### src/rtl/csa_pkg.sv
// Shared helpers for the pipelined carry-select adder.
//   ceil_div     : integer ceiling division
//   num_blocks   : carry-select blocks needed for a given width/block size
//   num_stages   : pipeline stages needed for a given block count per stage
//   stage_ctrl_t : per-stage control record (valid, carry out, signed overflow)
package csa_pkg;

    function automatic int unsigned ceil_div(input int unsigned a, input int unsigned b);
        return (a + b - 1) / b;
    endfunction

    function automatic int unsigned num_blocks(input int unsigned width,
                                               input int unsigned blk);
        return ceil_div(width, blk);
    endfunction

    function automatic int unsigned num_stages(input int unsigned width,
                                               input int unsigned blk,
                                               input int unsigned pipe_blks);
        return ceil_div(num_blocks(width, blk), pipe_blks);
    endfunction

    // carry is the carry leaving the last block resolved so far; ovf is only
    // meaningful in the final stage, which resolves the MSB block.
    typedef struct packed {
        logic valid;
        logic carry;
        logic ovf;
    } stage_ctrl_t;

endpackage

### src/rtl/csa_block.sv
// One carry-select block: two ripple chains evaluated for an assumed carry-in
// of 0 and of 1, with the real carry-in choosing between them.
//   a_i, b_i  : BW-bit operand slices (b_i already inverted for subtract)
//   cin_i     : real carry into the block
//   sum_o     : BW-bit block sum
//   cout_o    : carry out of the block
//   c_msb_o   : carry into the block's top bit (used for signed overflow)
module csa_block #(
    parameter int unsigned BW = 4
) (
    input  logic [BW-1:0] a_i,
    input  logic [BW-1:0] b_i,
    input  logic          cin_i,
    output logic [BW-1:0] sum_o,
    output logic          cout_o,
    output logic          c_msb_o
);

    logic [BW:0]   c0, c1;
    logic [BW-1:0] s0, s1;

    always_comb begin
        c0    = '0;
        c1    = '0;
        s0    = '0;
        s1    = '0;
        c1[0] = 1'b1;
        for (int i = 0; i < int'(BW); i++) begin
            s0[i]   = a_i[i] ^ b_i[i] ^ c0[i];
            c0[i+1] = (a_i[i] & b_i[i]) | (c0[i] & (a_i[i] ^ b_i[i]));
            s1[i]   = a_i[i] ^ b_i[i] ^ c1[i];
            c1[i+1] = (a_i[i] & b_i[i]) | (c1[i] & (a_i[i] ^ b_i[i]));
        end
    end

    assign sum_o   = cin_i ? s1 : s0;
    assign cout_o  = cin_i ? c1[BW] : c0[BW];
    assign c_msb_o = cin_i ? c1[BW-1] : c0[BW-1];

endmodule

### src/rtl/csa_pipe_adder.sv
// Pipelined carry-select adder/subtractor with valid/ready flow control.
//   clk, rst_n                 : clock, asynchronous active-low reset
//   i_valid / o_ready          : operand handshake
//   i_add_term1, i_add_term2   : operands A and B
//   i_cin                      : carry-in, add mode only
//   i_sub                      : 1 = A - B, 0 = A + B + i_cin
//   o_valid / i_ready          : result handshake
//   sum, cout, overflow        : result, carry out (no-borrow in subtract), signed overflow
// Stage k resolves PIPE_BLKS blocks using the carry registered by stage k-1;
// operands and partial sums travel forward in the stage registers.
module csa_pipe_adder
    import csa_pkg::*;
#(
    parameter int unsigned WIDTH     = 16,
    parameter int unsigned BLK       = 4,
    parameter int unsigned PIPE_BLKS = 2
) (
    input  logic             clk,
    input  logic             rst_n,
    input  logic             i_valid,
    output logic             o_ready,
    input  logic [WIDTH-1:0] i_add_term1,
    input  logic [WIDTH-1:0] i_add_term2,
    input  logic             i_cin,
    input  logic             i_sub,
    output logic             o_valid,
    input  logic             i_ready,
    output logic [WIDTH-1:0] sum,
    output logic             cout,
    output logic             overflow
);

    localparam int unsigned NB      = num_blocks(WIDTH, BLK);
    localparam int unsigned S       = num_stages(WIDTH, BLK, PIPE_BLKS);
    localparam int unsigned LAST_BW = WIDTH - (NB - 1) * BLK;

    // Sum bits produced by the blocks that stage idx resolves.
    function automatic logic [WIDTH-1:0] stage_mask(input int unsigned idx);
        logic [WIDTH-1:0] m;
        m = '0;
        for (int unsigned i = 0; i < WIDTH; i++) begin
            if ((i / BLK) / PIPE_BLKS == idx) m[i] = 1'b1;
        end
        return m;
    endfunction

    // Stage inputs (from the ports for stage 0, from the previous register otherwise)
    logic [WIDTH-1:0] in_a    [S];
    logic [WIDTH-1:0] in_b    [S];
    logic [WIDTH-1:0] in_sum  [S];
    logic             in_c    [S];
    logic             in_valid[S];

    // Stage results
    logic [WIDTH-1:0] out_sum [S];
    logic             out_c   [S];
    logic             out_ovf [S];

    // Block outputs
    logic [WIDTH-1:0] blk_sum;
    logic             blk_cin  [NB];
    logic             blk_cout [NB];
    logic             last_cmsb;

    // Stage registers
    stage_ctrl_t      ctrl_q [S];
    logic [WIDTH-1:0] a_q    [S];
    logic [WIDTH-1:0] b_q    [S];
    logic [WIDTH-1:0] sum_q  [S];
    logic [S-1:0]     load;

    for (genvar k = 0; k < int'(S); k++) begin : g_stage
        localparam int unsigned KU  = k;
        localparam int unsigned END = ((KU + 1) * PIPE_BLKS < NB) ? (KU + 1) * PIPE_BLKS : NB;
        localparam int unsigned LB  = END - 1;

        if (k == 0) begin : g_first
            assign in_a[k]     = i_add_term1;
            assign in_b[k]     = i_sub ? ~i_add_term2 : i_add_term2;
            assign in_c[k]     = i_sub ? 1'b1 : i_cin;
            assign in_sum[k]   = '0;
            assign in_valid[k] = i_valid;
        end else begin : g_next
            assign in_a[k]     = a_q[k-1];
            assign in_b[k]     = b_q[k-1];
            assign in_c[k]     = ctrl_q[k-1].carry;
            assign in_sum[k]   = sum_q[k-1];
            assign in_valid[k] = ctrl_q[k-1].valid;
        end

        assign out_sum[k] = (in_sum[k] & ~stage_mask(KU)) | (blk_sum & stage_mask(KU));
        assign out_c[k]   = blk_cout[LB];

        if (KU == S - 1) begin : g_ovf
            assign out_ovf[k] = blk_cout[NB-1] ^ last_cmsb;
        end else begin : g_no_ovf
            assign out_ovf[k] = 1'b0;
        end
    end

    for (genvar j = 0; j < int'(NB); j++) begin : g_blk
        localparam int unsigned JU  = j;
        localparam int unsigned BW  = (JU == NB - 1) ? LAST_BW : BLK;
        localparam int unsigned STG = JU / PIPE_BLKS;

        // Only the final block's MSB carry feeds the overflow flag.
        logic msb_carry_unused;

        if (JU % PIPE_BLKS == 0) begin : g_cin_stage
            assign blk_cin[j] = in_c[STG];
        end else begin : g_cin_chain
            assign blk_cin[j] = blk_cout[j-1];
        end

        csa_block #(
            .BW (BW)
        ) u_blk (
            .a_i     (in_a[STG][JU*BLK +: BW]),
            .b_i     (in_b[STG][JU*BLK +: BW]),
            .cin_i   (blk_cin[j]),
            .sum_o   (blk_sum[JU*BLK +: BW]),
            .cout_o  (blk_cout[j]),
            .c_msb_o (msb_carry_unused)
        );

        if (JU == NB - 1) begin : g_last
            assign last_cmsb = msb_carry_unused;
        end
    end

    // A stage may load unless it and every stage after it are full and the
    // consumer is stalling; this is the stall chain unrolled.
    always_comb begin
        load = '0;
        for (int k = 0; k < int'(S); k++) begin
            load[k] = i_ready;
            for (int j = k; j < int'(S); j++) begin
                if (!ctrl_q[j].valid) load[k] = 1'b1;
            end
        end
    end

    always_ff @(posedge clk or negedge rst_n) begin
        if (!rst_n) begin
            for (int k = 0; k < int'(S); k++) begin
                ctrl_q[k] <= '0;
                a_q[k]    <= '0;
                b_q[k]    <= '0;
                sum_q[k]  <= '0;
            end
        end else begin
            for (int k = 0; k < int'(S); k++) begin
                if (load[k]) begin
                    ctrl_q[k].valid <= in_valid[k];
                    // Data only moves with a valid op so bubbles leave outputs untouched.
                    if (in_valid[k]) begin
                        ctrl_q[k].carry <= out_c[k];
                        ctrl_q[k].ovf   <= out_ovf[k];
                        a_q[k]          <= in_a[k];
                        b_q[k]          <= in_b[k];
                        sum_q[k]        <= out_sum[k];
                    end
                end
            end
        end
    end

    // The final stage's operand copies have no consumer.
    logic unused_last_ops;
    assign unused_last_ops = ^{a_q[S-1], b_q[S-1]};

    assign o_ready  = load[0];
    assign o_valid  = ctrl_q[S-1].valid;
    assign sum      = sum_q[S-1];
    assign cout     = ctrl_q[S-1].carry;
    assign overflow = ctrl_q[S-1].ovf;

endmodule

### config.mk
export PLATFORM = asap7
export DESIGN_NAME = csa_pipe_adder
export DESIGN_NICKNAME = d
export VERILOG_FILES = /design/src/rtl/csa_pkg.sv /design/src/rtl/csa_block.sv /design/src/rtl/csa_pipe_adder.sv
export SDC_FILE = /design/constraint.sdc
export NUM_CORES = 1
export LEC_CHECK = 0
export BUFFER_PORTS_ARGS = -buffer_cell BUFx2_ASAP7_75t_R
export CORE_UTILIZATION = 40
export CORNER = WC
export DETAILED_ROUTE_END_ITERATION = 7
export PLACE_DENSITY = 0.64
export RECOVER_POWER = 100
export SYNTH_ARGS = -nofsm -noshare
export SYNTH_HDL_FRONTEND = slang
export SYNTH_SLANG_ARGS = --single-unit
### constraint.sdc
# times in ps, capacitances in fF
create_clock -name clk -period 1939 [get_ports clk]
set_input_delay 387.8 -clock clk [delete_from_list [all_inputs] [get_ports clk]]
set_output_delay 387.8 -clock clk [all_outputs]
set_load 5 [all_outputs]
==> results of run 1 <==
==> registers in the layout, summed over array words and instances, names as in the netlist <==
| register | cells |
|---|---|
| in_sum | 8 |
| ctrl_q | 1 |
| cout | 1 |
| a_q | 8 |
| blk_cin | 1 |
| sum | 16 |
| b_q | 8 |
| o_valid | 1 |
| overflow | 1 |
==> synth_stat cells, drive strengths merged <==
master / n / area share, %
FA: 12 / 6.6
BUF: 11 / 3.3
AO31: 1 / 0.63
TIEHI: 1 / 0.12
OAI21: 2 / 0.63
AO22: 1 / 0.35
AOI21: 22 / 6.9
XNOR2: 17 / 7.4
OR2: 1 / 0.24
XOR2: 6 / 2.6
OR3: 4 / 0.94
OA31: 1 / 0.59
MAJ: 3 / 1.1
NAND2: 8 / 2.0
OA21: 25 / 6.9
AO21: 13 / 3.2
INV: 46 / 5.4
NOR2: 8 / 2.2
DFFASRHQN: 45 / 46
AND2: 12 / 2.8
==> layer usage <==
metal	share of wire [%]	wire, um
M7	0	0
M2	40	249
M5	4.1	25
M4	8.3	51
M3	47	288
M6	0	0
==> final timing paths <==
| check | start | to | slack (ps) |
|---|---|---|---|
| max | i_sub | in_sum[7] | 968 |
| min | in_sum[3] | sum[3] | 84 |
| max reg2reg | a_q[24] | overflow | 1190 |
| min reg2reg | in_sum[3] | sum[3] | 84 |
| max in group asynchronous | rst_n | o_valid | 1459 |
| min in group asynchronous | rst_n | b_q[28] | 311 |
==> per-stage QoR <==
stage                     std cells  hold WS (ps)
final                           409          83.9
after global routing            409          87.2
after CTS                       409          84.3
after detailed placement        401          85.9
after global placement          401          85.5
after floorplan                 283          84.0
==> kinds of logic after synthesis <==
group / share of synthesized area (%)
buffers and inverters: 8.70
AO/OA/AOI/OAI: 19.2
XOR/XNOR: 9.96
flip-flops: 46.1
adder cells (fa/ha/maj): 7.68
AND/OR/NAND/NOR: 8.27
other: 0.118
==> power by group through the flow <==
stage / registers, W / logic [W] / clock network [W]
2_1_floorplan: 0.0000315 / 0.0000284 / 0
3_3_place_gp: 0.0000319 / 0.0000347 / 0
3_5_place_dp: 0.0000320 / 0.0000349 / 0
4_1_cts: 0.0000314 / 0.0000350 / 0.0000126
5_1_grt: 0.0000318 / 0.0000364 / 0.0000133
6_report: 0.0000313 / 0.0000346 / 0.0000124
==> area by class of cell <==
class,count,share of cell area (%)
timing repair buffer,59,9.60
tap,70,4.55
multi-input combinational,136,37.0
sequential,45,38.1
inverter,46,4.49
tie,45,4.39
clock buffer,8,1.89
==> run_results.csv, run 1 <==
group,metric,value,unit
critical_path,path_buf_inv,4,
critical_path,r2r_cells,17,
routing,dr.pass1.iters,3,
global_route,grtUsagem4,1.92,%
pwr,power.internal,0.0000491,W
critical_path,cpPeakStageDelay,77,ps
cells_and_area,multi_input_area,16.6,sq um
floorplan,row_count,35,
status,status,"completed",
critical_path,cp_top_family,"adder cells",
global_route,grt_max_degree,38,
timing,setup_slack,968,ps
timing,finalHoldViolCount,0,
yosys,netlist-cell-type-count,27,
placed_design,port_buffers,57,
floorplan,io_pins,58,
pwr,switching_power,0.0000287,W
floorplan,die_w,11.6,um
hold_path,hold_depth,1,
timing,setup_viol,0,
job,cap_viol_max_count,0,
routing,drc_errors,0,
cells_and_area,stdcell_area,44.8,sq um
cts,root_buffer,"BUFx2",
floorplan,die_y,11.6,um
cells_and_area,final_cell_mix,"BUFx2 (65), INVx1 (46), DFFASRHQNx1 (45), TIEHIx1 (45), OA21x2 (25)",
cells_and_area,final-seq-area,17.1,sq um
critical_path,critical_path.most_common_cell,"FAx1",
cts,cts_resized,0,
critical_path,critPathLaunchType,"input port",
timing,worst_pin_slew,297,ps
pwr,vdd_drop_max,0.463,mV
floorplan,die-area,135,sq um
critical_path,cp-end-kind,"flop",
routing,drt_iter0_drc,54,
timing,maxClockFrequency,1030,MHz
critical_path,cp_slowest_cell,"BUFx2",
cts,cts_buffers,5,
global_route,grt_use_total,5.97,%
global_route,m2_usage,14.0,%
cts,cts_hold_buf,0,
routing,avgRoutedWirePerCell,1.50,um
critical_path,worstSetupPathType,"input port to flop",
yosys,ys_ff_latch,45,
yosys,synthCells,239,
cells_and_area,nNetsFinal,388,
global_route,busiest_layer,"M2",
routing,drt-vias-per-instance,5.49,
hold_path,hp-class,"flop to flop",
pwr,power_density,1750,mW/mm^2
yosys,synth-warning-count,1,
pwr,pwr-share-seq,40.0,%
critical_path,path_depth,14,
routing,vias,2245,
cts,ctsHtreeMaxLevel,2,
cells_and_area,syn2layout_area_growth,21.0,%
cells_and_area,num-fill-cells,482,
cells_and_area,final_common_cell,"BUFx2",
cts,cts_buffer_depth,2,
routing,ant_nets,0,
floorplan,initial_core_util,41.0,%
global_route,grt_pass1_wl,1040,um
critical_path,worstPathMaxFanout,19,
timing,relSlewSlack,7.30,%
placed_design,post_dp_cell_area,44.1,sq um
timing,grt_setup_unrepaired,"false",
pwr,clkPwrFrac,15.8,%
cts,cts_tree,"done",
cts,cts.sinks,45,
critical_path,cp.required,1993,ps
global_route,grt-ovfl-total,0,
timing,fin_crit_sh,50.1,%
timing,timing.final.crit_period,971,ps
global_route,grt_use_m3,11.3,%
pwr,power_frac_comb,44.2,%
timing,clock_skew,8.29,ps
floorplan,core,90.3,sq um
cells_and_area,post-route-util,49.6,%
yosys,seq_area_frac_synth,46.1,%
cells_and_area,drive_gt1_share,40.4,%
placed_design,dp_hpwl,466,um
global_route,grt_pass1_vias,2186,
timing,finalSetupTns,0,ps
pwr,power,0.0000782,W
placed_design,pre_cts_ws,873,ps
pwr,swShare,36.7,%
cts,insertion_delay,82,ps
cts,clk_pin_slew,60,ps
routing,totalWireLength,615,um
critical_path,path_cells,"BUFx2, INVx1, AO21x1, AO21x1, FAx1, INVx1, FAx1, FAx1, MAJx2, FAx1, INVx1, FAx1, FAx1, AO21x1",
placed_design,gp_congestion,0.513,
cells_and_area,antenna-diode-count,0,
yosys,synth_area,37.0,sq um
timing,slew_viol_final,0,
pwr,p_leak,363,nW
critical_path,crit_arrival,1025,ps
yosys,syn_area_per_cell,0.155,sq um
cts,postCtsSetupRepairBufs,0,
Power figures use the tool's default switching activity.
==> run 2, diff against run 1 <==
- ABC_AREA: default -> 1
- clock period: 1939 -> 940 ps (I/O delays scaled with it)
==> run_results.csv, run 2 <==
group,metric,value,unit
cells_and_area,num-fill-cells,520,
routing,ant_nets,0,
cells_and_area,post-route-util,49.7,%
cells_and_area,final_cell_mix,"BUFx2 (66), INVx1 (56), DFFASRHQNx1 (45), TIEHIx1 (45), AO21x1 (42)",
hold_path,hold_path.startpoint,"sum[5]",
floorplan,die_y,11.7,um
critical_path,r2r_end,"overflow",
pwr,p_leak,369,nW
yosys,netlist-cell-type-count,27,
floorplan,row_count,35,
hold_path,hold_depth,2,
yosys,synth_comb_area_leader,"simple AND/OR/NAND/NOR gates",
status,violations,"max-slew violations",
placed_design,place_inst,430,
yosys,synth-warning-count,1,
yosys,synthSimpleGateAreaFrac,15.3,%
cts,cts_buffers,5,
yosys,synthCells,266,
global_route,grt_use_total,5.70,%
pwr,power.internal,0.0000910,W
cells_and_area,final_cells,438,
yosys,syn_area_per_cell,0.143,sq um
global_route,grt_pass1_vias,2322,
critical_path,r2r_start,"b_q[24]",
cts,ctsHtreeMaxLevel,2,
yosys,async_reset_ff_share,100,%
critical_path,worstSetupPathType,"flop to flop",
cells_and_area,drive_gt1_share,31.3,%
routing,totalWireLength,619,um
timing,maxClockFrequency,1310,MHz
routing,drc_errors,0,
status,status,"finished, violations left",
yosys,synth_area,38.0,sq um
critical_path,cp.required,997,ps
critical_path,worstPathMaxFanout,3,
timing,relSlewSlack,-8.04,%
pwr,power_frac_comb,45.7,%
job,cap_viol_max_count,0,
timing,timing.final.crit_period,762,ps
cts,postCtsSetupRepairBufs,0,
timing,finalHoldViolCount,0,
routing,drt_iter0_drc,47,
placed_design,gp_congestion,0.520,
yosys,synth-compound-area-share,14.3,%
pwr,power,0.000148,W
yosys,seq_area_frac_synth,44.9,%
yosys,ys_top_cells_by_area,"DFFASRHQNx1 (45%), AO21x1 (9.4%), XOR2x2 (6.7%)",
pwr,clkPwrFrac,14.9,%
cts,cts_tree,"done",
floorplan,core,91.9,sq um
routing,vias,2373,
timing,worst_pin_slew,346,ps
pwr,pwr-share-seq,39.4,%
routing,drt-vias-per-instance,5.42,
cts,cts_buffer_depth,2,
timing,fin_crit_sh,81.1,%
critical_path,cp-end-kind,"flop",
global_route,grt_pass1_wl,1010,um
floorplan,io_pins,58,
routing,avgRoutedWirePerCell,1.41,um
timing,clock_skew,9.85,ps
cells_and_area,antenna-diode-count,0,
placed_design,port_buffers,57,
critical_path,regToRegSetupSlack,178,ps
critical_path,critPathLaunchType,"flop",
pwr,power_density,3240,mW/mm^2
cells_and_area,multi_input_area,17.0,sq um
cells_and_area,largest_register_ffs,16,
global_route,grt_max_degree,31,
floorplan,die-area,138,sq um
timing,setup_viol,0,
pwr,vdd_drop_max,0.949,mV
timing,slew_viol_final,28,
yosys,synthAdderAreaFrac,7.13,%
yosys,synthFlopType,"DFFASRHQNx1",
cts,cts.sinks,45,
cells_and_area,nNetsFinal,417,
cts,cts_hold_buf,0,
cells_and_area,final_common_cell,"BUFx2",
global_route,grt-ovfl-total,0,
cts,root_buffer,"BUFx2",
cells_and_area,final-seq-area,17.1,sq um
yosys,yosysMostFrequentCell,"INVx1",
yosys,netlist_top_cells_count,"INVx1 (55), DFFASRHQNx1 (45), AO21x1 (41), AND2x2 (22), NOR2x1 (22)",
yosys,synth.top_cell.area_share,44.9,%
hold_path,whs_endpoint,"sum[5]",
yosys,yosysTopAreaCell,"DFFASRHQNx1",
floorplan,initial_core_util,41.4,%
cts,clk_pin_slew,64,ps
hold_path,hp-class,"flop to flop",
timing,grt_setup_unrepaired,"false",
routing,dr.pass1.iters,3,
pwr,switching_power,0.0000564,W
yosys,synth_xor_xnor_area_share,8.01,%
cells_and_area,syn2layout_area_growth,20.0,%
cts,cts_resized,0,
floorplan,die_w,11.7,um
timing,finalSetupTns,0,ps
critical_path,crit_arrival,819,ps
pwr,swShare,38.2,%
yosys,ys_ff_latch,45,
cts,insertion_delay,85,ps
placed_design,dp_hpwl,493,um
critical_path,r2r_cells,17,
run 2: logic make-up after synthesis:
group,count (synthesis)
buf+inv,67
simple gates,63
compound gates,57
flops,45
xor+xnor,19
fa+ha+maj,14
other cells,1
run 2: final cells by class:
class / instances / area share, %
flip-flops and latches: 45 / 37.4
multi-input cells: 153 / 37.2
repair buffers: 60 / 9.58
inverters: 57 / 5.53
well taps: 70 / 4.47
tie cells: 45 / 4.31
clock buffers: 7 / 1.34
clock inverters: 1 / 0.160
run 2: worst max path at each step:
stage                     startpoint         to  slack, ps  cells past startpoint
after floorplan                i_sub  in_sum[7]        142                     14
after global placement         i_sub  in_sum[7]        103                     15
after detailed placement       i_sub  in_sum[7]         91                     15
after CTS                    a_q[24]   overflow        175                     17
after global routing         b_q[24]   overflow        143                     17
final                        b_q[24]   overflow        178                     17
run 2: power groups by stage:
stage                     Combinational, W  Sequential (W)  Clock [W]
after detailed placement         0.0000681       0.0000595          0
after global routing             0.0000713       0.0000589  0.0000235
after global placement           0.0000677       0.0000594          0
after CTS                        0.0000682       0.0000583  0.0000222
final                            0.0000676       0.0000582  0.0000220
after floorplan                  0.0000552       0.0000590          0
run 2: routing by layer:
layer  vias to the layer above  global-route usage (%)  part of all wire, %  wire length [um]
M1                         928                       -                    -                 -
M2                        1294                    12.5                   39               244
M3                         111                    10.7                   45               276
M4                          38                    2.28                  9.2                57
M5                           2                    2.75                  6.5                40
M6                           0                       0                    0                 0
M7                           -                       0                    0                 0
run 2: critical path: stages (launching register included):
cell         delay (ps)
DFFASRHQNx1         108
INVx1                27
MAJx2                52
FAx1                 32
INVx1                27
FAx1                 34
INVx1                27
FAx1                 48
INVx1                27
MAJx2                48
FAx1                 31
INVx1                28
FAx1                 48
INVx1                32
FAx1                 51
XNOR2x2              68
NOR2x1               16
AO21x1               32
run 2: stage by stage:
stage / setup slack (ps) / instance area (sq um) / hold WS [ps]
after floorplan: 142 / 39.9 / 101
after global placement: 103 / 45.0 / 102
after detailed placement: 91.2 / 45.0 / 103
after CTS: 175 / 45.7 / 101
after global routing: 143 / 45.6 / 99.2
final: 178 / 45.6 / 100
==> run 3, diff against run 2 <==
- clock period: 940 -> 750 ps (I/O delays scaled with it)
==> run_results.csv, run 3 (synthesis gave the netlist of run 2 again) <==
group,metric,value,unit
timing,clock_skew,10.3,ps
cells_and_area,num-fill-cells,510,
cells_and_area,drive_gt1_share,34.0,%
pwr,vdd_drop_max,1.61,mV
cts,cts_tree,"done",
cells_and_area,final_common_cell,"BUFx2",
timing,fin_crit_sh,98.2,%
placed_design,place_inst,440,
pwr,p_leak,384,nW
floorplan,row_count,35,
global_route,grt_max_degree,37,
cts,cts.sinks,45,
hold_path,hp-class,"input port to flop",
timing,grt_setup_unrepaired,"true",
global_route,grtUsagem4,2.69,%
pwr,power_density,3990,mW/mm^2
floorplan,core,91.9,sq um
timing,slew_viol_final,28,
timing,setup_slack,13.4,ps
floorplan,io_pins,58,
cells_and_area,antenna-diode-count,0,
global_route,m2_usage,13.8,%
placed_design,gp_congestion,0.528,
placed_design,dp_hpwl,506,um
cells_and_area,largest_register_ffs,16,
cts,clk_pin_slew,60,ps
critical_path,crit_arrival,793,ps
timing,setup_viol,0,
critical_path,r2r_cells,17,
routing,drt_iter0_drc,90,
floorplan,die_w,11.7,um
cells_and_area,final_cell_mix,"BUFx2 (80), INVx1 (56), DFFASRHQNx1 (45), TIEHIx1 (45), AO21x1 (41)",
cts,cts_buffer_depth,2,
timing,worst_pin_slew,350,ps
timing,worst_hold_slack,87.0,ps
timing,finalHoldViolCount,0,
global_route,grt_pass1_vias,2219,
cts,root_buffer,"BUFx2",
routing,drc_errors,0,
pwr,power,0.000186,W
critical_path,cp.required,807,ps
placed_design,pre_cts_ws,-0.646,ps
cts,cts_buffers,5,
critical_path,cp_slowest_cell,"DFFASRHQNx1",
cells_and_area,nNetsFinal,432,
routing,avgRoutedWirePerCell,1.39,um
status,violations,"max-slew violations",
routing,vias,2342,
critical_path,critPathLaunchType,"flop",
job,cap_viol_max_count,0,
critical_path,path_cells,"INVx1, MAJx2, FAx1, INVx1, FAx1, INVx1, FAx1, INVx1, MAJx2, FAx1, INVx1, FAx1, INVx1, FAx1, XNOR2x2, NOR2x1, AO21x1",
cells_and_area,final_cells,452,
global_route,grt_pass1_wl,1040,um
routing,ant_nets,0,
floorplan,die_y,11.7,um
cts,ctsHtreeMaxLevel,2,
global_route,grt-ovfl-total,0,
global_route,grt_use_total,5.98,%
timing,maxClockFrequency,1360,MHz
hold_path,hold_depth,2,
critical_path,cp-end-kind,"flop",
routing,dr.pass1.iters,4,
status,status,"finished, violations left",
global_route,busiest_layer,"M2",
timing,timing.final.crit_period,737,ps
global_route,grt_use_m3,10.8,%
floorplan,initial_core_util,41.4,%
critical_path,cpPeakStageDelay,100,ps
routing,totalWireLength,630,um
timing,relSlewSlack,-9.52,%
floorplan,die-area,138,sq um
routing,drt-vias-per-instance,5.18,
cts,insertion_delay,81,ps
critical_path,worstPathMaxFanout,2,
critical_path,worstSetupPathType,"flop to flop",
placed_design,port_buffers,57,
cells_and_area,syn2layout_area_growth,22.8,%
run 3: cell count changes in the layout (fill, tap and decap cells not counted):
| cell | delta |
|---|---|
| AO21x1 | -1 |
| AO21x2 | +1 |
| BUFx2 | +14 |
| INVx3 | -1 |
| INVx4 | +1 |
run 3: critical path: cells and delay by family (launching register included):
kind / cells / cell delay, ps
AOI/OAI and AO/OA: 1 / 31
xor gates and xnor gates: 1 / 66
adders and majority gates: 8 / 334
buffers and inverters: 6 / 165
DFF: 1 / 100
and+or+nand+nor: 1 / 16
run 3: path summary, 6_finish.rpt:
check	slack (ps)	end	start
setup / recovery	13	overflow	a_q[24]
hold / removal	87	a_q[27]	i_add_term1[11]
setup reg to reg	13	overflow	a_q[24]
hold reg to reg	97	sum[2]	in_sum[2]
max in group asynchronous	496	in_sum[6]	rst_n
min in group asynchronous	89	o_valid	rst_n
run 3: through the flow:
step / util (%) / setup TNS [ps] / area, sq um
6_report: 50.8 / 0 / 46.7
3_5_place_dp: 49.8 / -0.646 / 45.8
3_3_place_gp: 49.8 / 0 / 45.8
4_1_cts: 50.7 / 0 / 46.5
2_1_floorplan: - / 0 / 39.9
5_1_grt: 50.8 / -28.4 / 46.7
run 3: area by class of cell:
class	count	area (sq um)	area share [%]
Tie cell	45	1.97	4.22
Sequential cell	45	17.1	36.5
Clock buffer	6	0.539	1.16
Inverter	57	2.52	5.40
Clock inverter	1	0.0875	0.187
Tap cell	70	2.04	4.37
Multi-Input combinational cell	153	17.0	36.4
Timing Repair Buffer	75	5.47	11.7
run 3: power breakdown:
| group | internal (W) | leakage (nW) | switching [W] | total [W] |
|---|---|---|---|---|
| sequential | 0.0000674 | 107 | 0.00000527 | 0.0000728 |
| clock | 0.00000944 | 9.43 | 0.0000168 | 0.0000262 |
| combinational | 0.0000383 | 268 | 0.0000488 | 0.0000874 |
run 3: per-layer routing:
metal | wire length, um | part of all wire, %
M4 | 68 | 11
M2 | 245 | 39
M7 | 0 | 0
M6 | 0 | 0
M5 | 33 | 5.2
M3 | 282 | 45
run 3: repair_timing:
| action | 4_1_cts | 5_1_grt |
|---|---|---|
| hold buffers | 0 | 0 |
| pin swaps | 0 | 2 |
| setup buffers | 2 | 3 |
| cloned | 0 | 0 |
| setup endpoints to repair | 1 | 2 |
| endpoints found under the hold margin | 0 | 0 |
| resized for setup | 0 | 0 |
